**src/rtl/video_win_pkg.sv**
```systemverilog
// Shared definitions for the video window flush controller.
// Contents:
//   flush_state_t  - controller FSM states (PASS, GAP, FLUSH)
//   flush_lines_f  - number of flush lines needed for a given window size
//   word_cnt_w_f   - width of the per-line beat counter
//   FLUSH_LINES / WORD_CNT_W - values for the default configuration
//   stream_mark_t  - the four stream markers travelling with a beat
//   stream_beat_t  - one complete beat in the default configuration
package video_win_pkg;

    typedef enum logic [1:0] {
        PASS  = 2'd0,
        GAP   = 2'd1,
        FLUSH = 2'd2
    } flush_state_t;

    localparam int DEF_PX_WIDTH      = 10;
    localparam int DEF_PX_PER_CLK    = 4;
    localparam int DEF_WIN_SIZE      = 5;
    localparam int DEF_MAX_LINE_SIZE = 4112;

    // A window of N lines only releases a line once N/2 newer lines exist.
    function automatic int flush_lines_f(input int win_size);
        return win_size / 2;
    endfunction

    // Counter must hold the longest line in beats, plus the value zero.
    function automatic int word_cnt_w_f(input int max_line_size, input int px_per_clk);
        return $clog2(max_line_size / px_per_clk + 1);
    endfunction

    localparam int FLUSH_LINES = DEF_WIN_SIZE / 2;
    localparam int WORD_CNT_W  = $clog2(DEF_MAX_LINE_SIZE / DEF_PX_PER_CLK + 1);

    typedef struct packed {
        logic line_start;
        logic line_end;
        logic frame_start;
        logic frame_end;
    } stream_mark_t;

    typedef struct packed {
        logic [DEF_PX_PER_CLK*DEF_PX_WIDTH-1:0] data;
        logic [DEF_PX_PER_CLK-1:0]              val;
        stream_mark_t                           mark;
    } stream_beat_t;

endpackage

```
**src/rtl/flush_line_gen.sv**
```systemverilog
// Generates one synthetic line of beats.
// A start pulse latches the line length (in beats) and the valid mask of the
// final beat; the line is then produced on consecutive cycles starting the
// cycle after start. Outputs are decoded from the internal registers so they
// are valid during the same cycle the beat counter holds that beat.
// Ports:
//   clk_i, rst_i   clock, asynchronous active-high reset
//   start_i        begin a new line (takes priority over an ongoing one)
//   len_i          line length in beats (nonzero)
//   mask_i         per-pixel valid of the last beat
//   beat_o         a synthetic beat is present this cycle
//   val_o          per-pixel valid of the current beat
//   line_start_o   current beat is the first of the line
//   line_end_o     current beat is the last of the line
//   done_o         line completes with this beat
module flush_line_gen
    import video_win_pkg::*;
#(
    parameter int PX_PER_CLK = 4,
    parameter int WCW        = 11
) (
    input  logic                  clk_i,
    input  logic                  rst_i,
    input  logic                  start_i,
    input  logic [WCW-1:0]        len_i,
    input  logic [PX_PER_CLK-1:0] mask_i,
    output logic                  beat_o,
    output logic [PX_PER_CLK-1:0] val_o,
    output logic                  line_start_o,
    output logic                  line_end_o,
    output logic                  done_o
);

    localparam logic [WCW-1:0] CNT_ONE = WCW'(1'b1);

    logic                  r_busy;
    logic [WCW-1:0]        r_idx;
    logic [WCW-1:0]        r_len;
    logic [PX_PER_CLK-1:0] r_mask;
    logic                  w_last;

    assign w_last       = r_busy & (r_idx == r_len);
    assign beat_o       = r_busy;
    assign val_o        = w_last ? r_mask : {PX_PER_CLK{1'b1}};
    assign line_start_o = r_busy & (r_idx == CNT_ONE);
    assign line_end_o   = w_last;
    assign done_o       = w_last;

    // Beat counter: load on start, advance while busy, stop after last beat.
    always_ff @(posedge clk_i or posedge rst_i) begin
        if (rst_i) begin
            r_busy <= 1'b0;
            r_idx  <= '0;
            r_len  <= '0;
            r_mask <= {PX_PER_CLK{1'b1}};
        end else if (start_i) begin
            r_busy <= 1'b1;
            r_idx  <= CNT_ONE;
            r_len  <= len_i;
            r_mask <= mask_i;
        end else if (r_busy) begin
            if (w_last) begin
                r_busy <= 1'b0;
            end else begin
                r_idx <= r_idx + CNT_ONE;
            end
        end else begin
            r_busy <= 1'b0;
        end
    end

endmodule

```
**src/rtl/video_window_flush_ctrl.sv**
```systemverilog
// Pass-through stage in front of a sliding-window generator that appends
// WIN_SIZE/2 synthetic flush lines after every frame so the generator can
// release the last real lines of the frame.
// The last real line's geometry (beats and final-beat valid mask) is measured
// in PASS and replayed for each flush line; the frame_end marker is moved from
// the last real beat to the last flush beat. While flushing the source is held
// off with ready_o=0; beats presented anyway are dropped and flagged.
// Ports:
//   clk_i, rst_i                 clock, asynchronous active-high reset
//   px_data_i, px_data_val_i     input pixels and per-pixel valid
//   line/frame start/end _i      input stream markers
//   ready_o                      source may present beats
//   px_data_o, px_data_val_o     output pixels and per-pixel valid
//   line/frame start/end _o      output stream markers
//   flush_active_o               controller is in GAP or FLUSH
//   drop_err_o                   a beat was discarded last cycle
module video_window_flush_ctrl
    import video_win_pkg::*;
#(
    parameter int PX_WIDTH      = 10,
    parameter int PX_PER_CLK    = 4,
    parameter int WIN_SIZE      = 5,
    parameter int MAX_LINE_SIZE = 4112,
    parameter int GAP_CYCLES    = 2,
    parameter int FILL_VALUE    = 0
) (
    input  logic                           clk_i,
    input  logic                           rst_i,
    input  logic [PX_PER_CLK*PX_WIDTH-1:0] px_data_i,
    input  logic [PX_PER_CLK-1:0]          px_data_val_i,
    input  logic                           line_start_i,
    input  logic                           line_end_i,
    input  logic                           frame_start_i,
    input  logic                           frame_end_i,
    output logic                           ready_o,
    output logic [PX_PER_CLK*PX_WIDTH-1:0] px_data_o,
    output logic [PX_PER_CLK-1:0]          px_data_val_o,
    output logic                           line_start_o,
    output logic                           line_end_o,
    output logic                           frame_start_o,
    output logic                           frame_end_o,
    output logic                           flush_active_o,
    output logic                           drop_err_o
);

    localparam int FL  = flush_lines_f(WIN_SIZE);
    localparam int WCW = word_cnt_w_f(MAX_LINE_SIZE, PX_PER_CLK);
    localparam int LCW = $clog2(FL + 1);
    localparam int GCW = (GAP_CYCLES > 1) ? $clog2(GAP_CYCLES) : 1;

    localparam logic [WCW-1:0] WCNT_ONE = WCW'(1'b1);
    localparam logic [WCW-1:0] WCNT_MAX = {WCW{1'b1}};
    localparam logic [LCW-1:0] LCNT_ONE = LCW'(1'b1);
    localparam logic [LCW-1:0] FL_LAST  = LCW'(FL - 1);
    localparam logic [GCW-1:0] GCNT_ONE = GCW'(1'b1);
    localparam logic [GCW-1:0] GAP_LAST = GCW'(GAP_CYCLES - 1);
    localparam logic [PX_WIDTH-1:0]            FILL_PX   = PX_WIDTH'(FILL_VALUE);
    localparam logic [PX_PER_CLK*PX_WIDTH-1:0] FILL_BEAT = {PX_PER_CLK{FILL_PX}};

    function automatic logic [WCW-1:0] sat_inc(input logic [WCW-1:0] v);
        if (v == WCNT_MAX) begin
            return v;
        end else begin
            return v + WCNT_ONE;
        end
    endfunction

    flush_state_t                   r_state;
    logic                           r_ready;
    logic [PX_PER_CLK*PX_WIDTH-1:0] r_data;
    logic [PX_PER_CLK-1:0]          r_val;
    stream_mark_t                   r_mark;
    logic                           r_flush_active;
    logic                           r_drop;
    logic [WCW-1:0]                 r_word_cnt;
    logic [WCW-1:0]                 r_len;
    logic [PX_PER_CLK-1:0]          r_mask;
    logic [LCW-1:0]                 r_line_cnt;
    logic [GCW-1:0]                 r_gap_cnt;

    logic                  w_beat;
    logic                  w_acc;
    logic [WCW-1:0]        w_cnt_incl;
    logic [WCW-1:0]        w_len_next;
    logic [PX_PER_CLK-1:0] w_mask_next;
    logic                  w_len_nz;
    logic                  w_gen_start;
    logic                  w_gen_beat;
    logic [PX_PER_CLK-1:0] w_gen_val;
    logic                  w_gen_ls;
    logic                  w_gen_le;
    logic                  w_gen_done;

    // Only PASS ever raises ready, so an accepted beat implies PASS.
    assign w_beat      = |px_data_val_i;
    assign w_acc       = w_beat & r_ready;
    assign w_cnt_incl  = line_start_i ? WCNT_ONE : sat_inc(r_word_cnt);
    // Geometry including the current beat, so a beat carrying both line_end
    // and frame_end flushes with the length it just completed.
    assign w_len_next  = (w_acc & line_end_i) ? w_cnt_incl : r_len;
    assign w_mask_next = (w_acc & line_end_i) ? px_data_val_i : r_mask;
    assign w_len_nz    = |w_len_next;

    // Start a flush line in the cycle the FSM moves into FLUSH.
    always_comb begin
        w_gen_start = 1'b0;
        case (r_state)
            PASS: begin
                if (GAP_CYCLES == 0) begin
                    w_gen_start = w_acc & frame_end_i & w_len_nz;
                end else begin
                    w_gen_start = 1'b0;
                end
            end
            GAP: begin
                w_gen_start = (r_gap_cnt == GAP_LAST);
            end
            FLUSH: begin
                if (GAP_CYCLES == 0) begin
                    w_gen_start = w_gen_done & (r_line_cnt != FL_LAST);
                end else begin
                    w_gen_start = 1'b0;
                end
            end
            default: begin
                w_gen_start = 1'b0;
            end
        endcase
    end

    flush_line_gen #(
        .PX_PER_CLK (PX_PER_CLK),
        .WCW        (WCW)
    ) u_line_gen (
        .clk_i        (clk_i),
        .rst_i        (rst_i),
        .start_i      (w_gen_start),
        .len_i        (w_len_next),
        .mask_i       (w_mask_next),
        .beat_o       (w_gen_beat),
        .val_o        (w_gen_val),
        .line_start_o (w_gen_ls),
        .line_end_o   (w_gen_le),
        .done_o       (w_gen_done)
    );

    // Controller FSM with line measurement and registered stream outputs.
    always_ff @(posedge clk_i or posedge rst_i) begin
        if (rst_i) begin
            r_state        <= PASS;
            r_ready        <= 1'b1;
            r_data         <= '0;
            r_val          <= '0;
            r_mark         <= '0;
            r_flush_active <= 1'b0;
            r_drop         <= 1'b0;
            r_word_cnt     <= '0;
            r_len          <= '0;
            r_mask         <= {PX_PER_CLK{1'b1}};
            r_line_cnt     <= '0;
            r_gap_cnt      <= '0;
        end else begin
            r_drop <= w_beat & ~r_ready;
            r_len  <= w_len_next;
            r_mask <= w_mask_next;
            if (w_acc) begin
                r_word_cnt <= w_cnt_incl;
            end
            // Idle beat unless a state below overrides it.
            r_data <= '0;
            r_val  <= '0;
            r_mark <= '0;

            case (r_state)
                PASS: begin
                    r_ready        <= 1'b1;
                    r_flush_active <= 1'b0;
                    if (w_acc) begin
                        r_data                <= px_data_i;
                        r_val                 <= px_data_val_i;
                        r_mark.line_start     <= line_start_i;
                        r_mark.line_end       <= line_end_i;
                        r_mark.frame_start    <= frame_start_i;
                        // frame_end moves to the last flush beat when flushing.
                        r_mark.frame_end      <= frame_end_i & ~w_len_nz;
                        if (frame_end_i && w_len_nz) begin
                            r_ready        <= 1'b0;
                            r_flush_active <= 1'b1;
                            r_gap_cnt      <= '0;
                            r_state        <= (GAP_CYCLES == 0) ? FLUSH : GAP;
                        end
                    end
                end
                GAP: begin
                    if (r_gap_cnt == GAP_LAST) begin
                        r_gap_cnt <= '0;
                        r_state   <= FLUSH;
                    end else begin
                        r_gap_cnt <= r_gap_cnt + GCNT_ONE;
                    end
                end
                FLUSH: begin
                    if (w_gen_beat) begin
                        r_data            <= FILL_BEAT;
                        r_val             <= w_gen_val;
                        r_mark.line_start <= w_gen_ls;
                        r_mark.line_end   <= w_gen_le;
                    end
                    if (w_gen_done) begin
                        if (r_line_cnt == FL_LAST) begin
                            // Ready rises one cycle later, from PASS.
                            r_mark.frame_end <= 1'b1;
                            r_line_cnt       <= '0;
                            r_flush_active   <= 1'b0;
                            r_state          <= PASS;
                        end else begin
                            r_line_cnt <= r_line_cnt + LCNT_ONE;
                            r_gap_cnt  <= '0;
                            r_state    <= (GAP_CYCLES == 0) ? FLUSH : GAP;
                        end
                    end
                end
                default: begin
                    r_state        <= PASS;
                    r_ready        <= 1'b1;
                    r_flush_active <= 1'b0;
                end
            endcase
        end
    end

    assign ready_o        = r_ready;
    assign px_data_o      = r_data;
    assign px_data_val_o  = r_val;
    assign line_start_o   = r_mark.line_start;
    assign line_end_o     = r_mark.line_end;
    assign frame_start_o  = r_mark.frame_start;
    assign frame_end_o    = r_mark.frame_end;
    assign flush_active_o = r_flush_active;
    assign drop_err_o     = r_drop;

endmodule

```
**config.mk**
```make
export PLATFORM = asap7
export DESIGN_NAME = video_window_flush_ctrl
export DESIGN_NICKNAME = d
export VERILOG_FILES = /design/src/rtl/video_win_pkg.sv /design/src/rtl/flush_line_gen.sv /design/src/rtl/video_window_flush_ctrl.sv
export SDC_FILE = /design/constraint.sdc
export NUM_CORES = 1
export LEC_CHECK = 0
export BUFFER_PORTS_ARGS = -buffer_cell BUFx2_ASAP7_75t_R
export CORE_MARGIN = 2
export CORE_UTILIZATION = 35
export CORNER = BC
export DETAILED_ROUTE_END_ITERATION = 12
export GPL_TIMING_DRIVEN = 0
export PLACE_DENSITY = 0.66
export SETUP_SLACK_MARGIN = 40.0
export SLEW_MARGIN = 0
export SYNTH_ARGS = -nofsm -noshare
export SYNTH_HDL_FRONTEND = slang
export SYNTH_SLANG_ARGS = --single-unit
```
**constraint.sdc**
```tcl
# times in ps, capacitances in fF
create_clock -name clk_i -period 450 [get_ports clk_i]
set_clock_uncertainty 20 [all_clocks]
set_input_delay 90 -clock clk_i [delete_from_list [all_inputs] [get_ports clk_i]]
set_output_delay 90 -clock clk_i [all_outputs]
set_load 1 [all_outputs]
```
**asap7_excerpts/config.mk**
```make
# Some lines of asap7/config.mk
# The design's config.mk overrides what is set with ?=.
export DONT_USE_CELLS          = *x1p*_ASAP7* *xp*_ASAP7*
export DONT_USE_CELLS          += SDF* ICG*
export MIN_ROUTING_LAYER       ?= M2
export MIN_CLK_ROUTING_LAYER   ?= M4
export MAX_ROUTING_LAYER       ?= M7
```
**asap7_excerpts/tech.lef**
```lef
# Some lines of asap7/lef/asap7_tech_1x_201209.lef
LAYER M1
  TYPE ROUTING ;
  DIRECTION VERTICAL ;
  PITCH 0.036 ;
  WIDTH 0.018 ;
END M1
LAYER M2
  TYPE ROUTING ;
  DIRECTION HORIZONTAL ;
  WIDTH 0.018 ;
  PITCH 0.045 0.036 ;
END M2
LAYER M3
  TYPE ROUTING ;
  DIRECTION VERTICAL ;
  PITCH 0.036 ;
  WIDTH 0.018 ;
END M3
LAYER M4
  TYPE ROUTING ;
  DIRECTION HORIZONTAL ;
  PITCH 0.048 ;
  WIDTH 0.024 ;
END M4
LAYER M5
  TYPE ROUTING ;
  DIRECTION VERTICAL ;
  PITCH 0.048 ;
  WIDTH 0.024 ;
END M5
LAYER M6
  TYPE ROUTING ;
  DIRECTION HORIZONTAL ;
  PITCH 0.064 ;
  WIDTH 0.032 ;
END M6
LAYER M7
  TYPE ROUTING ;
  DIRECTION VERTICAL ;
  PITCH 0.064 ;
  WIDTH 0.032 ;
  TYPE ROUTING ;
  DIRECTION VERTICAL ;
END M7
# Some lines of asap7/lef/asap7sc7p5t_28_R_1x_220121a.lef
SITE asap7sc7p5t
  CLASS CORE ;
  SIZE 0.054 BY 0.270 ;
END asap7sc7p5t
```
**asap7_excerpts/setRC.tcl**
```tcl
# Some lines of asap7/setRC.tcl
# Resistance in kohm and capacitance in fF, per um of wire. Final timing uses extracted values instead.
set_layer_rc -layer M2 -resistance 4.62311E-02 -capacitance 1.84542E-01
set_layer_rc -layer M3 -resistance 3.63251E-02 -capacitance 1.53955E-01
set_layer_rc -layer M4 -resistance 2.03083E-02 -capacitance 1.89434E-01
set_layer_rc -layer M5 -resistance 1.93005E-02 -capacitance 1.71593E-01
set_layer_rc -layer M6 -resistance 1.18619E-02 -capacitance 1.76146E-01
set_layer_rc -layer M7 -resistance 1.25311E-02 -capacitance 1.47030E-01
set_wire_rc -signal -resistance 3.23151E-02 -capacitance 1.73323E-01
set_wire_rc -clock -resistance 5.13971E-02 -capacitance 1.44549E-01
```
**asap7_excerpts/cells.lib**
```liberty
/* Excerpt of the cell library that the flow read, with its values unchanged. Cells: for some kinds
   of gate, the type with the most total area after synthesis of the first run. Some cells of the
   worst setup path after layout of the first run are included. Some of that path's arcs have their
   delay table, with only the index points near the path's slews and loads. Of an arc's conditions,
   only those that set its delay on the path are kept. All files have the units and conditions of
   the first. Everything else is left out. */
/* asap7/lib/NLDM/asap7sc7p5t_AO_RVT_FF_nldm_211120.lib.gz */
library (asap7sc7p5t_AO_RVT_FF_nldm_211120) {
  delay_model : table_lookup;
  capacitive_load_unit (1,ff);
  leakage_power_unit : "1pW";
  time_unit : "1ps";
  voltage_unit : "1V";
  input_threshold_pct_fall : 50;
  input_threshold_pct_rise : 50;
  nom_temperature : 0;
  nom_voltage : 0.77;
  output_threshold_pct_fall : 50;
  output_threshold_pct_rise : 50;
  slew_lower_threshold_pct_fall : 10;
  slew_lower_threshold_pct_rise : 10;
  slew_upper_threshold_pct_fall : 90;
  slew_upper_threshold_pct_rise : 90;
  operating_conditions (PVT_0P77V_0C) {
    process : 1;
    temperature : 0;
    voltage : 0.77;
  }
  lu_table_template (delay_template_7x7_x1) {
    variable_1 : input_net_transition;
    variable_2 : total_output_net_capacitance;
  }
  cell (AO32x1_ASAP7_75t_R) {
    area : 0.11664;
    pin (Y) {
      direction : output;
      function : "(A1 * A2 * A3) + (B1 * B2)";
      timing () {
        related_pin : "A2";
        timing_sense : positive_unate;
        timing_type : combinational;
        when : "(A1 * A3 * B1 * !B2)";
        cell_fall (delay_template_7x7_x1) {
          index_1 ("10, 20, 40");
          index_2 ("1.44, 2.88, 5.76");
          values ( \
            "23.839, 27.9285, 35.1319", \
            "26.1286, 30.1894, 37.3923", \
            "30.1385, 34.2871, 41.5321" \
          );
        }
      }
    }
    pin (A1) {
      direction : input;
      capacitance : 0.555933;
    }
    pin (A2) {
      direction : input;
      capacitance : 0.469737;
    }
    pin (A3) {
      direction : input;
      capacitance : 0.517448;
    }
    pin (B1) {
      direction : input;
      capacitance : 0.485909;
    }
    pin (B2) {
      direction : input;
      capacitance : 0.443089;
    }
  }
}
/* asap7/lib/NLDM/asap7sc7p5t_INVBUF_RVT_FF_nldm_220122.lib.gz */
library (asap7sc7p5t_INVBUF_RVT_FF_nldm_211120) {
  lu_table_template (delay_template_7x7_x1) {
    variable_1 : input_net_transition;
    variable_2 : total_output_net_capacitance;
  }
  cell (BUFx6f_ASAP7_75t_R) {
    area : 0.1458;
    pin (Y) {
      direction : output;
      function : "A";
      timing () {
        related_pin : "A";
        timing_sense : positive_unate;
        timing_type : combinational;
        cell_fall (delay_template_7x7_x1) {
          index_1 ("10, 20");
          index_2 ("2.88, 5.76, 11.52");
          values ( \
            "13.3651, 14.9841, 17.745", \
            "16.4406, 18.0847, 20.795" \
          );
        }
      }
    }
    pin (A) {
      direction : input;
      capacitance : 1.33316;
    }
  }
  cell (INVx1_ASAP7_75t_R) {
    area : 0.04374;
    leakage_power () {
      value : 32.6162;
    }
    pin (Y) {
      direction : output;
      function : "!A";
    }
    pin (A) {
      direction : input;
      capacitance : 0.683716;
    }
  }
}
/* asap7/lib/NLDM/asap7sc7p5t_OA_RVT_FF_nldm_211120.lib.gz */
library (asap7sc7p5t_OA_RVT_FF_nldm_211120) {
  cell (OA21x2_ASAP7_75t_R) {
    area : 0.10206;
    leakage_power () {
      value : 118.393;
    }
    pin (Y) {
      direction : output;
      function : "(A1 * B) + (A2 * B)";
    }
    pin (A1) {
      direction : input;
      capacitance : 0.618357;
    }
    pin (A2) {
      direction : input;
      capacitance : 0.64849;
    }
    pin (B) {
      direction : input;
      capacitance : 0.636321;
    }
  }
}
/* asap7/lib/NLDM/asap7sc7p5t_SIMPLE_RVT_FF_nldm_211120.lib.gz */
library (asap7sc7p5t_SIMPLE_RVT_FF_nldm_250407) {
  lu_table_template (delay_template_7x7) {
    variable_1 : input_net_transition;
    variable_2 : total_output_net_capacitance;
  }
  cell (AND2x2_ASAP7_75t_R) {
    area : 0.08748;
    cell_leakage_power : 91.3895;
    leakage_power () {
      value : 91.3895;
    }
    pin (Y) {
      direction : output;
      function : "(A * B)";
    }
    pin (A) {
      direction : input;
      capacitance : 0.565527;
    }
    pin (B) {
      direction : input;
      capacitance : 0.577011;
    }
  }
  cell (OR2x2_ASAP7_75t_R) {
    area : 0.08748;
    pin (Y) {
      direction : output;
      function : "(A) + (B)";
      timing () {
        related_pin : "B";
        timing_sense : positive_unate;
        timing_type : combinational;
        cell_fall (delay_template_7x7) {
          index_1 ("5, 10");
          index_2 ("1.44, 2.88");
          values ( \
            "16.225, 18.6723", \
            "17.7157, 20.1673" \
          );
        }
      }
    }
    pin (A) {
      direction : input;
      capacitance : 0.574119;
    }
    pin (B) {
      direction : input;
      capacitance : 0.572042;
    }
  }
  cell (OR3x2_ASAP7_75t_R) {
    area : 0.10206;
    pin (Y) {
      direction : output;
      function : "(A) + (B) + (C)";
      timing () {
        related_pin : "C";
        timing_sense : positive_unate;
        timing_type : combinational;
        cell_fall (delay_template_7x7) {
          index_1 ("5, 10, 20, 40");
          index_2 ("1.44, 2.88, 5.76");
          values ( \
            "24.4282, 27.352, 32.0677", \
            "25.3237, 28.2422, 32.9567", \
            "27.023, 29.9376, 34.6591", \
            "29.9781, 32.9546, 37.7433" \
          );
        }
      }
    }
    pin (A) {
      direction : input;
      capacitance : 0.654571;
    }
    pin (B) {
      direction : input;
      capacitance : 0.613134;
    }
    pin (C) {
      direction : input;
      capacitance : 0.643408;
    }
  }
  cell (OR5x1_ASAP7_75t_R) {
    area : 0.11664;
    pin (Y) {
      direction : output;
      function : "(A) + (B) + (C) + (D) + (E)";
      timing () {
        related_pin : "A";
        timing_sense : positive_unate;
        timing_type : combinational;
        cell_fall (delay_template_7x7) {
          index_1 ("40, 80");
          index_2 ("0.72, 1.44");
          values ( \
            "33.325, 36.5633", \
            "40.8286, 43.9722" \
          );
        }
      }
      timing () {
        related_pin : "E";
        timing_sense : positive_unate;
        timing_type : combinational;
        cell_fall (delay_template_7x7) {
          index_1 ("5, 10");
          index_2 ("1.44, 2.88");
          values ( \
            "34.6834, 39.835", \
            "35.5111, 40.6736" \
          );
        }
      }
    }
    pin (A) {
      direction : input;
      capacitance : 0.56734;
    }
    pin (B) {
      direction : input;
      capacitance : 0.522478;
    }
    pin (C) {
      direction : input;
      capacitance : 0.520474;
    }
    pin (D) {
      direction : input;
      capacitance : 0.52088;
    }
    pin (E) {
      direction : input;
      capacitance : 0.561649;
    }
  }
}
/* asap7/lib/NLDM/asap7sc7p5t_SEQ_RVT_FF_nldm_220123.lib */
library (asap7sc7p5t_SEQ_RVT_FF_nldm_220123) {
  lu_table_template (delay_template_7x7) {
    variable_1 : input_net_transition;
    variable_2 : total_output_net_capacitance;
  }
  cell (DFFASRHQNx1_ASAP7_75t_R) {
    area : 0.37908;
    leakage_power () {
      value : 190.671;
    }
    pin (QN) {
      direction : output;
      function : "IQN";
      timing () {
        related_pin : "CLK";
        timing_sense : non_unate;
        timing_type : rising_edge;
        cell_fall (delay_template_7x7) {
          index_1 ("20, 40");
          index_2 ("1.44, 2.88, 5.76");
          values ( \
            "44.7739, 51.0991, 60.73", \
            "48.9207, 55.2367, 64.8754" \
          );
        }
      }
    }
    pin (CLK) {
      direction : input;
      capacitance : 0.503152;
    }
    pin (D) {
      direction : input;
      capacitance : 0.623429;
    }
    pin (RESETN) {
      direction : input;
      capacitance : 0.802909;
    }
    pin (SETN) {
      direction : input;
      capacitance : 1.16446;
    }
    ff (IQN,IQNN) {
      clear : "!SETN";
      clocked_on : "CLK";
      next_state : "!D";
      preset : "!RESETN";
    }
  }
}
```
---- The excerpt's cells in the synthesized netlist of the first run ----
cells by type
  cell                           number  area (um^2)
  DFFASRHQNx1                    109     41.320
  AND2x2                         53      4.636
  INVx1                          70      3.062
  OA21x2                         28      2.858
  AO32x1                         5       0.583
  OR5x1                          5       0.583
  BUFx6f                         3       0.437
  OR2x2                          5       0.437
  OR3x2                          2       0.204
  types not in the excerpt (27)  182     19.523
  all cells                      462     73.644

---- Worst setup path after layout of the first run, arc by arc ----
With extracted wires. A load is pins plus wire; the timer also models wire resistance, so a delay can differ from the table's value at that load.
start of the path
  kind .................................... flip-flop to flip-flop
  clock arrival at the launching flip-flop .. 49.7 ps
arc by arc
  cell         arc      transitions  wire delay to the input (ps)  slew at the input (ps)  load (fF)  arc delay (ps)  output arrival (ps)
  DFFASRHQNx1  CLK->QN  rise->fall   0.0                           22.7                    5.36       59.7            109.3
  OR5x1        A->Y     fall->fall   0.6                           40.4                    1.38       36.3            146.2
  BUFx6f       A->Y     fall->fall   0.1                           15.3                    7.31       17.1            163.3
  OR4x1        D->Y     fall->fall   0.5                           10.4                    1.85       30.4            194.3
  AO32x1       A2->Y    fall->fall   0.2                           16.3                    1.49       25.4            219.8
  BUFx6f       A->Y     fall->fall   0.1                           12.7                    2.53       13.9            233.9
  OR2x2        B->Y     fall->fall   0.3                           5.7                     0.65       15.1            249.3
  OR5x1        E->Y     fall->fall   0.0                           5.9                     1.98       36.6            286.0
  OR3x2        C->Y     fall->fall   0.3                           18.7                    3.52       30.5            316.7
  AO32x2       A3->Y    fall->fall   0.7                           16.3                    0.67       28.0            345.4
at the end point
  data arrival time ....................... 345.4 ps
  data required time ...................... 476.5 ps
  setup slack ............................. 131.0 ps

==> reports/qor.yml, run 1 <==
global_route:
  grt_pass1_vias: 4592
  grt_usage_pct: 5.43
  grt_max_degree: 56
  grt_pass1_wl_mm: 2.42
  gr-total-overflow: 0
setup_path:
  reg2reg_from: "r_word_cnt[3]"
  arrival_ps: 345
  cp-end-kind: "flop"
  crit_fanout: 8
  regToRegSetupSlack_ps: 131
  max_stage_delay_ps: 60
  cp_cell_sequence: "OR5x1 -> BUFx6f -> OR4x1 -> AO32x1 -> BUFx6f -> OR2x2 -> OR5x1 -> OR3x2 -> AO32x2"
  critPathLaunchType: "flop"
  worst_ep_required_time_ps: 476
  regToRegEndpoint: "flush_active_o"
  cp_slowest_cell: "DFFASRHQNx1"
  ff2ff_path_depth: 9
  cp_top_family: "simple AND/OR/NAND/NOR gates"
  path_class: "flop to flop"
  path_buf_inv: 2
sta:
  hold_ws_ps: 17.8
  setup_violations: 0
  period_share_pct: 70.9
  finalMaxSlewViolations: 0
  fin_crit_ps: 319
  max-slew-margin-rel_pct: 52.8
  fin_tns_setup_ps: 0
  fmax_mhz: 3140
  tightest_slew_ps: 151
  hold_violations: 0
  grt_setup_unrepaired: "no"
synthesis:
  ys_seq_area_share_pct: 56.1
  synth_area_per_cell_um2: 0.159
  synthArstFlopShare_pct: 100
  yosysWarnings: 1
  synth_flop_cell: "DFFASRHQNx1"
  ys_ff_latch: 109
  syn_area_um2: 73.6
  yosysUniqueCellTypes: 36
  syn_inst: 462
cells_and_area:
  diodes: 0
  fin_util_pct: 44.1
  final_nets: 731
  fin_cells: 792
  stdcell_area_um2: 91.0
  layout-drive-gt1-share_pct: 37.5
  syn_to_final_growth_pct: 23.6
clock_tree:
  numCtsBuffers: 9
  cts_htree_levels: 3
  hold_buffers: 0
  cts-root-buf: "BUFx4"
  cts_setup_buffers: 0
  path_clk_slew_ps: 23
  cts_max_path_buffers: 2
  clock_latency_ps: 50
  cts_resized: 0
  cts_tree: "built"
  cts_sinks: 109
min_path:
  hold_end: "r_len[1]"
  min_path_type: "flop to flop"
  hold_depth: 1
  worstHoldStart: "r_len[1]"
detailed_routing:
  drtIter0Drc: 90
  wl_per_cell_um: 1.94
  wl_m3_um: 716
  wl_m4_um: 146
  drtAntennaViolNets: 0
  via_count: 4820
  drt_first_pass_iters: 4
  drcViolationCount: 0
  viasPerCell: 6.09
  wl_m2_um: 619
  wirelength_mm: 1.54
placement:
  dp.cells: 776
  place_hpwl_mm: 1.19
  place.gp.congestion: 0.559
  placed_area_um2: 89.0
  io_buffers: 99
die:
  dieArea_um2: 342
  rows: 53
  core-area_um2: 206
  dieHeight_um: 18.5
  start_util_pct: 35.7
  io_pins: 101
  die_x_um: 18.5
run:
  drv_cap: 0
power:
  vdd_ir_drop_max_mv: 3.53
  leakage_nw: 42.0
  powerDensity_nw_per_um2: 14500
  p_comb_share_pct: 44.7
  p_switching_w: 0.000468
  clkPwrFrac_pct: 15.6
  p_int_w: 0.000853
  power.share.switching_pct: 35.4
  power_frac_seq_pct: 39.7
status:
  outcome: "complete, no violations"
-- Yosys cell counts, drive strengths merged, types with 6 or more instances --
master	number	area share, %
XOR2	6	1.3
XNOR2	13	2.8
OAI21	12	1.9
INV	70	4.2
OR4	8	1.1
NOR2	12	1.4
AO21	18	2.1
AND4	8	1.1
AND2	53	6.3
AND3	8	0.95
AOI21	7	1.1
OA21	28	3.9
BUF	25	2.9
NAND2	31	3.7
AO32	6	0.97
DFFASRHQN	109	56
OR3	16	2.1
-- logic make-up (layout without fill, tap and decap cells) --
kind of cell / Yosys count / count (layout) / share of synthesized area [%]
flops: 109 / 109 / 56.1
buf+inv: 95 / 211 / 7.09
other cells: 1 / 109 / 0.0594
compound gates: 89 / 89 / 13.8
xor+xnor: 19 / 19 / 4.14
simple gates: 149 / 149 / 18.8
-- area by class of cell --
class / count / area (µm²)
fill: 996 / 115
clock inverter: 4 / 0.554
tie: 109 / 4.77
sequential: 109 / 41.3
inverter: 70 / 3.09
tap: 106 / 3.09
timing repair buffer: 100 / 7.54
clock buffer: 12 / 1.44
buffer: 25 / 2.16
multi-input combinational: 257 / 27.1
-- sequential cells by signal (all words and copies together) (netlist names), 4 cells and up --
signal and cells:
r_mask 4, px_data_o 40, r_word_cnt 11, u_line_gen.r_mask 4
r_len 11, px_data_val_o 4, u_line_gen.r_idx 11, u_line_gen.r_len 11
-- cells in the final DEF (no fill, tap or decap), types with 9 or more instances in the layout --
| cell | instances |
|---|---|
| AND2x2 | 53 |
| OA21x2 | 28 |
| DFFASRHQNx1 | 109 |
| OR3x1 | 12 |
| BUFx2 | 117 |
| OAI21x1 | 12 |
| XNOR2x2 | 13 |
| TIEHIx1 | 109 |
| AO21x1 | 18 |
| BUFx4 | 9 |
| NOR2x1 | 12 |
| INVx1 | 69 |
| NAND2x1 | 31 |
-- worst max path at each step --
stage	end	slack (ps)	from	cells past startpoint
2_1_floorplan	r_mask[0]	46	rst_i	1
3_3_place_gp	u_line_gen.r_mask[3]	-39	rst_i	2
3_5_place_dp	flush_active_o	88	px_data_val_i[3]	9
4_1_cts	flush_active_o	131	r_word_cnt[3]	9
5_1_grt	flush_active_o	123	r_word_cnt[3]	9
6_report	flush_active_o	131	r_word_cnt[3]	9
-- metal layers --
layer / global-route usage, % / vias to the layer above / share of wire, %
M1: - / 1814 / -
M2: 12.8 / 2693 / 40
M3: 10.5 / 270 / 47
M4: 1.44 / 43 / 9.5
M5: 1.82 / 0 / 3.4
M6: 0 / 0 / 0
M7: 0 / - / 0
-- metrics by stage --
step	setup WS (ps)	power, W
global route	123	0.00137
global placement	-39.2	0.00112
floorplan	46.3	0.00100
CTS	131	0.00133
detailed placement	87.6	0.00113
finish	131	0.00132
-- power groups by stage --
stage	sequential, W	clock, W	combinational, W
finish	0.000525	0.000206	0.000591
global route	0.000532	0.000219	0.000622
CTS	0.000526	0.000209	0.000596
detailed placement	0.000536	0	0.000594
global placement	0.000537	0	0.000586
floorplan	0.000529	0	0.000473
Note: power is estimated with default switching activity, not from simulation.
==> run 2: changes to the inputs <==
Clock period 450 ps to 320 ps, I/O delays scaled along.
==> run 2 against run 1 <==
  * Sequential cell count did not move
  * Clock power up 28%
  * Final cell count up 2.8%
  * Critical path type unchanged
==> reports/qor.yml, run 2 (synthesis results as in run 1) <==
setup_path:
  cp_slowest_cell: "DFFASRHQNx1"
  worst_ep_required_time_ps: 346
  path_class: "flop to flop"
  max_stage_delay_ps: 50
  cp_cell_sequence: "OR5x1 -> BUFx6f -> OR4x1 -> AO32x1 -> BUFx6f -> OR2x2 -> OR5x1 -> OR3x2 -> AO32x2"
  path_buf_inv: 2
  crit_path_end: "flush_active_o"
  regToRegSetupSlack_ps: 29
  regToRegEndpoint: "flush_active_o"
  ff2ff_path_depth: 9
  reg2reg_from: "r_word_cnt[5]"
  startpoint: "r_word_cnt[5]"
  cp-end-kind: "flop"
  cp.depth: 9
  crit_fanout: 4
  arrival_ps: 317
  cp_top_family: "simple AND/OR/NAND/NOR gates"
  critPathLaunchType: "flop"
power:
  powerDensity_nw_per_um2: 20000
  clkPwrFrac_pct: 14.2
  p_switching_w: 0.000655
  p_int_w: 0.00121
  p_comb_share_pct: 46.5
  leakage_nw: 44.9
  power.share.switching_pct: 35.2
  vdd_ir_drop_max_mv: 4.31
  power_frac_seq_pct: 39.3
clock_tree:
  numCtsBuffers: 9
  cts_max_path_buffers: 2
  cts-root-buf: "BUFx4"
  cts_tree: "built"
  cts_sinks: 109
  clock_latency_ps: 50
  path_clk_slew_ps: 24
  cts_htree_levels: 3
placement:
  dp.cells: 777
  io_buffers: 99
  placed_area_um2: 89.4
  place_hpwl_mm: 1.17
  place.gp.congestion: 0.551
cells_and_area:
  fin_util_pct: 45.0
  largest_register_ffs: 40
  fin_cells: 814
  diodes: 0
  fillers: 1030
  layout_common_cells: "BUFx2, DFFASRHQNx1, TIEHIx1, INVx1, AND2x2"
  layout_commonest_cell: "BUFx2"
  stdcell_area_um2: 92.9
  layout-drive-gt1-share_pct: 39.5
  final_nets: 755
  syn_to_final_growth_pct: 26.1
die:
  die_x_um: 18.5
  io_pins: 101
  start_util_pct: 35.7
  dieHeight_um: 18.5
  core-area_um2: 206
  dieArea_um2: 342
  rows: 53
detailed_routing:
  wirelength_mm: 1.53
  via_count: 4918
  drtIter0Drc: 67
  drt_first_pass_iters: 2
  drtAntennaViolNets: 0
  wl_per_cell_um: 1.88
  viasPerCell: 6.04
  drcViolationCount: 0
sta:
  fmax_mhz: 3440
  grt_setup_unrepaired: "yes"
  period_share_pct: 90.9
  fin_crit_ps: 291
  tightest_slew_ps: 87.4
  setup_violations: 0
  finalMaxSlewViolations: 0
  max-slew-margin-rel_pct: 72.7
  hold_violations: 0
min_path:
  min_path_type: "input port to flop"
global_route:
  grt_pass1_vias: 4566
  grt_pass1_wl_mm: 2.42
  gr-total-overflow: 0
  grt_usage_pct: 5.42
  grt_max_degree: 49
run:
  drv_cap: 0
status:
  outcome: "complete, no violations"
[run 2: cell types whose count changed in the layout (fill, tap and decap cells not counted), sizes merged]
| cell | before | now |
|---|---|---|
| BUF | 137 | 160 |
| CKINVDC | 1 | 0 |
[run 2: final cells by class]
| type | count | area [µm²] | area share [%] |
|---|---|---|---|
| buffer | 25 | 2.22 | 2.39 |
| clock buffer | 11 | 1.22 | 1.32 |
| clock inverter | 3 | 0.262 | 0.283 |
| inverter | 70 | 3.09 | 3.33 |
| multi-input combinational | 257 | 27.1 | 29.2 |
| sequential | 109 | 41.3 | 44.5 |
| tap | 106 | 3.09 | 3.33 |
| tie | 109 | 4.77 | 5.13 |
| timing repair buffer | 124 | 9.81 | 10.6 |
[run 2: repair_timing]
item	CTS	global route
hold buffers	0	4
resized for setup	2	0
endpoints found under the setup margin	5	5
hold endpoints to repair	0	4
setup buffers	18	1
pin swaps	8	2
gates cloned	0	0
[run 2: worst min-delay path by stage]
stage / from / depth (start not counted) / to
global placement: r_len[5] / 1 / r_len[5]
finish: px_data_i[0] / 2 / px_data_o[0]
floorplan: r_len[5] / 1 / r_len[5]
CTS: rst_i / 2 / px_data_o[2]
detailed placement: r_len[5] / 1 / r_len[5]
global route: px_data_i[33] / 2 / px_data_o[33]
[run 2: power by group through the flow]
stage	clock network [W]	registers, W	logic (W)
after floorplan	0	0.000741	0.000666
after global placement	0	0.000753	0.000823
after detailed placement	0	0.000754	0.000832
after CTS	0.000270	0.000732	0.000870
after global routing	0.000282	0.000740	0.000910
final	0.000264	0.000731	0.000865
[run 2: metal layers]
layer | wire length (µm) | vias to the layer above | GRT usage [%]
M1 | - | 1860 | -
M2 | 621 | 2715 | 13.2
M3 | 690 | 298 | 9.95
M4 | 164 | 45 | 1.66
M5 | 57 | 0 | 1.80
M6 | 0 | 0 | 0
M7 | 0 | - | 0
[run 2: per-stage QoR]
stage / worst slack (ps) / total power, W / hold slack [ps] / setup TNS, ps
after CTS: 30.8 / 0.00187 / 0.843 / 0
after global placement: -0.859 / 0.00158 / 17.5 / -0.859
after global routing: 24.6 / 0.00193 / 0.0255 / 0
final: 29.1 / 0.00186 / 3.11 / 0
after floorplan: 23.4 / 0.00141 / 16.0 / 0
after detailed placement: -1.54 / 0.00159 / 18.2 / -1.54
==> run 3: changes to the inputs <==
Settings changed: CORE_MARGIN 2 to not set, GPL_TIMING_DRIVEN 0 to not set.
==> run 3 against run 2 <==
  * Critical path depth fell by 2
  * Via count fell by 0.51%
  * Final cell count rose by 0.86%
  * Clock power rose by 7.6%
  * Worst setup slack improved by 14 ps
  * Clock-buffer cell count fell by 1
  * Sequential share of layout area fell by 0.22 points
  * Sequential cell count did not move
==> reports/qor.yml, run 3 (synthesis results as in run 1) <==
status:
  outcome: "complete, no violations"
cells_and_area:
  largest_register_ffs: 40
  layout-drive-gt1-share_pct: 40.1
  layout_common_cells: "BUFx2, DFFASRHQNx1, TIEHIx1, INVx1, AND2x2"
  regArea_um2: 41.3
  fillers: 983
  fin_util_pct: 45.1
  syn_to_final_growth_pct: 26.7
  fin_cells: 821
  multi_input_area_um2: 27.1
  layout_commonest_cell: "BUFx2"
  diodes: 0
  final_nets: 760
clock_tree:
  cts_resized: 0
  cts-root-buf: "BUFx4"
  clock_latency_ps: 53
  numCtsBuffers: 9
  cts_max_path_buffers: 2
  path_clk_slew_ps: 24
  cts_htree_levels: 3
  cts_tree: "built"
  cts_sinks: 109
detailed_routing:
  drcViolationCount: 0
  wirelength_mm: 1.46
  viasPerCell: 5.96
  wl_m2_um: 553
  drtAntennaViolNets: 0
  wl_m3_um: 709
  drtIter0Drc: 103
  wl_per_cell_um: 1.77
  drt_first_pass_iters: 3
  via_count: 4893
  wl_m4_um: 157
setup_path:
  worst_ep_required_time_ps: 347
  crit_fanout: 3
  path_class: "flop to flop"
  cp-end-kind: "flop"
  regToRegEndpoint: "flush_active_o"
  reg2reg_from: "r_word_cnt[6]"
  ff2ff_path_depth: 7
  critPathLaunchType: "flop"
  arrival_ps: 304
  regToRegSetupSlack_ps: 43
power:
  powerDensity_nw_per_um2: 19900
  vdd_ir_drop_max_mv: 6.26
  power_w: 0.00186
  leakage_nw: 44.4
sta:
  fin_tns_setup_ps: 0
  hold_violations: 0
  setup_violations: 0
  fin_crit_ps: 277
  period_share_pct: 86.4
  grt_setup_unrepaired: "no"
  max-slew-margin-rel_pct: 69.1
  finalMaxSlewViolations: 0
  tightest_slew_ps: 99.0
  fmax_mhz: 3620
min_path:
  min_path_type: "input port to flop"
  hold_depth: 2
  worstHoldStart: "px_data_i[39]"
  hold_end: "px_data_o[39]"
global_route:
  grt_pass1_wl_mm: 2.28
  grt_pass1_vias: 4622
  grt_usage_pct: 6.54
  gr-total-overflow: 0
  grt_max_degree: 44
placement:
  io_buffers: 100
  place.gp.congestion: 0.548
  place_hpwl_mm: 1.07
  dp.cells: 767
die:
  core-area_um2: 207
  die_x_um: 16.5
  dieHeight_um: 16.5
  rows: 53
  io_pins: 101
  dieArea_um2: 272
  start_util_pct: 35.6
run:
  drv_cap: 0
run 3: cell types whose count changed in the layout (fill, tap and decap cells not counted), moves of 2 or more:
| cell | change |
|---|---|
| BUFx16f | -2 |
| BUFx2 | -2 |
| BUFx3 | +12 |
| BUFx6f | -2 |
| CKINVDCx6p67 | +2 |
run 3: critical path, stage by stage (launching register included):
cell and delay, ps:
DFFASRHQNx1 50, OR5x1 41, OR4x1 31, AO32x1 27, OR2x2 18, OR5x1 30
OR3x2 30, AO32x2 25
run 3: worst max-delay path by stage:
stage / startpoint / end / slack [ps] / cells past startpoint
2_1_floorplan: r_word_cnt[3] / flush_active_o / 23 / 9
3_3_place_gp: px_data_val_i[3] / flush_active_o / 11 / 8
3_5_place_dp: px_data_val_i[3] / flush_active_o / 8 / 8
4_1_cts: r_word_cnt[4] / flush_active_o / 40 / 7
5_1_grt: r_word_cnt[4] / flush_active_o / 40 / 8
6_report: r_word_cnt[6] / flush_active_o / 43 / 7
run 3: metrics by stage:
step | setup slack [ps] | instance area [µm²] | hold slack, ps
final | 43.5 | 93.3 | 3.08
after global routing | 40.5 | 93.3 | -0.172
after CTS | 40.0 | 91.3 | 0.412
after detailed placement | 8.43 | 88.1 | 17.4
after global placement | 11.1 | 88.1 | 17.7
after floorplan | 23.4 | 78.4 | 16.0
run 3: power breakdown:
group | internal, W | switching [W] | total [W] | leakage, nW
registers | 0.000639 | 0.000107 | 0.000746 | 11.8
logic | 0.000449 | 0.000381 | 0.000830 | 31.2
clock network | 0.0000983 | 0.000185 | 0.000284 | 1.33
total | 0.00119 | 0.000673 | 0.00186 | 44.4
run 3: per-layer routing:
metal	vias up	GRT usage (%)	share of wire (%)
M7	-	0	0
M2	2722	15.1	38
M1	1873	-	-
M6	0	0	0
M5	2	1.82	2.4
M3	249	13.0	49
M4	47	2.11	11
run 3: cell type report:
class	instances	share of cell area, %
clock buffers	10	1.17
clock inverters	6	1.13
flip-flops and latches	109	44.3
multi-input cells	257	29.0
repair buffers	154	12.7
tie cells	109	5.11
well taps	106	3.31
inverters	70	3.30
run 3: repair_timing:
| item | 4_1_cts | 5_1_grt |
|---|---|---|
| pin swaps | 7 | 9 |
| setup buffers | 11 | 7 |
| setup endpoints to repair | 4 | 3 |
| hold buffers | 1 | 19 |
| hold endpoints to repair | 12 | 19 |
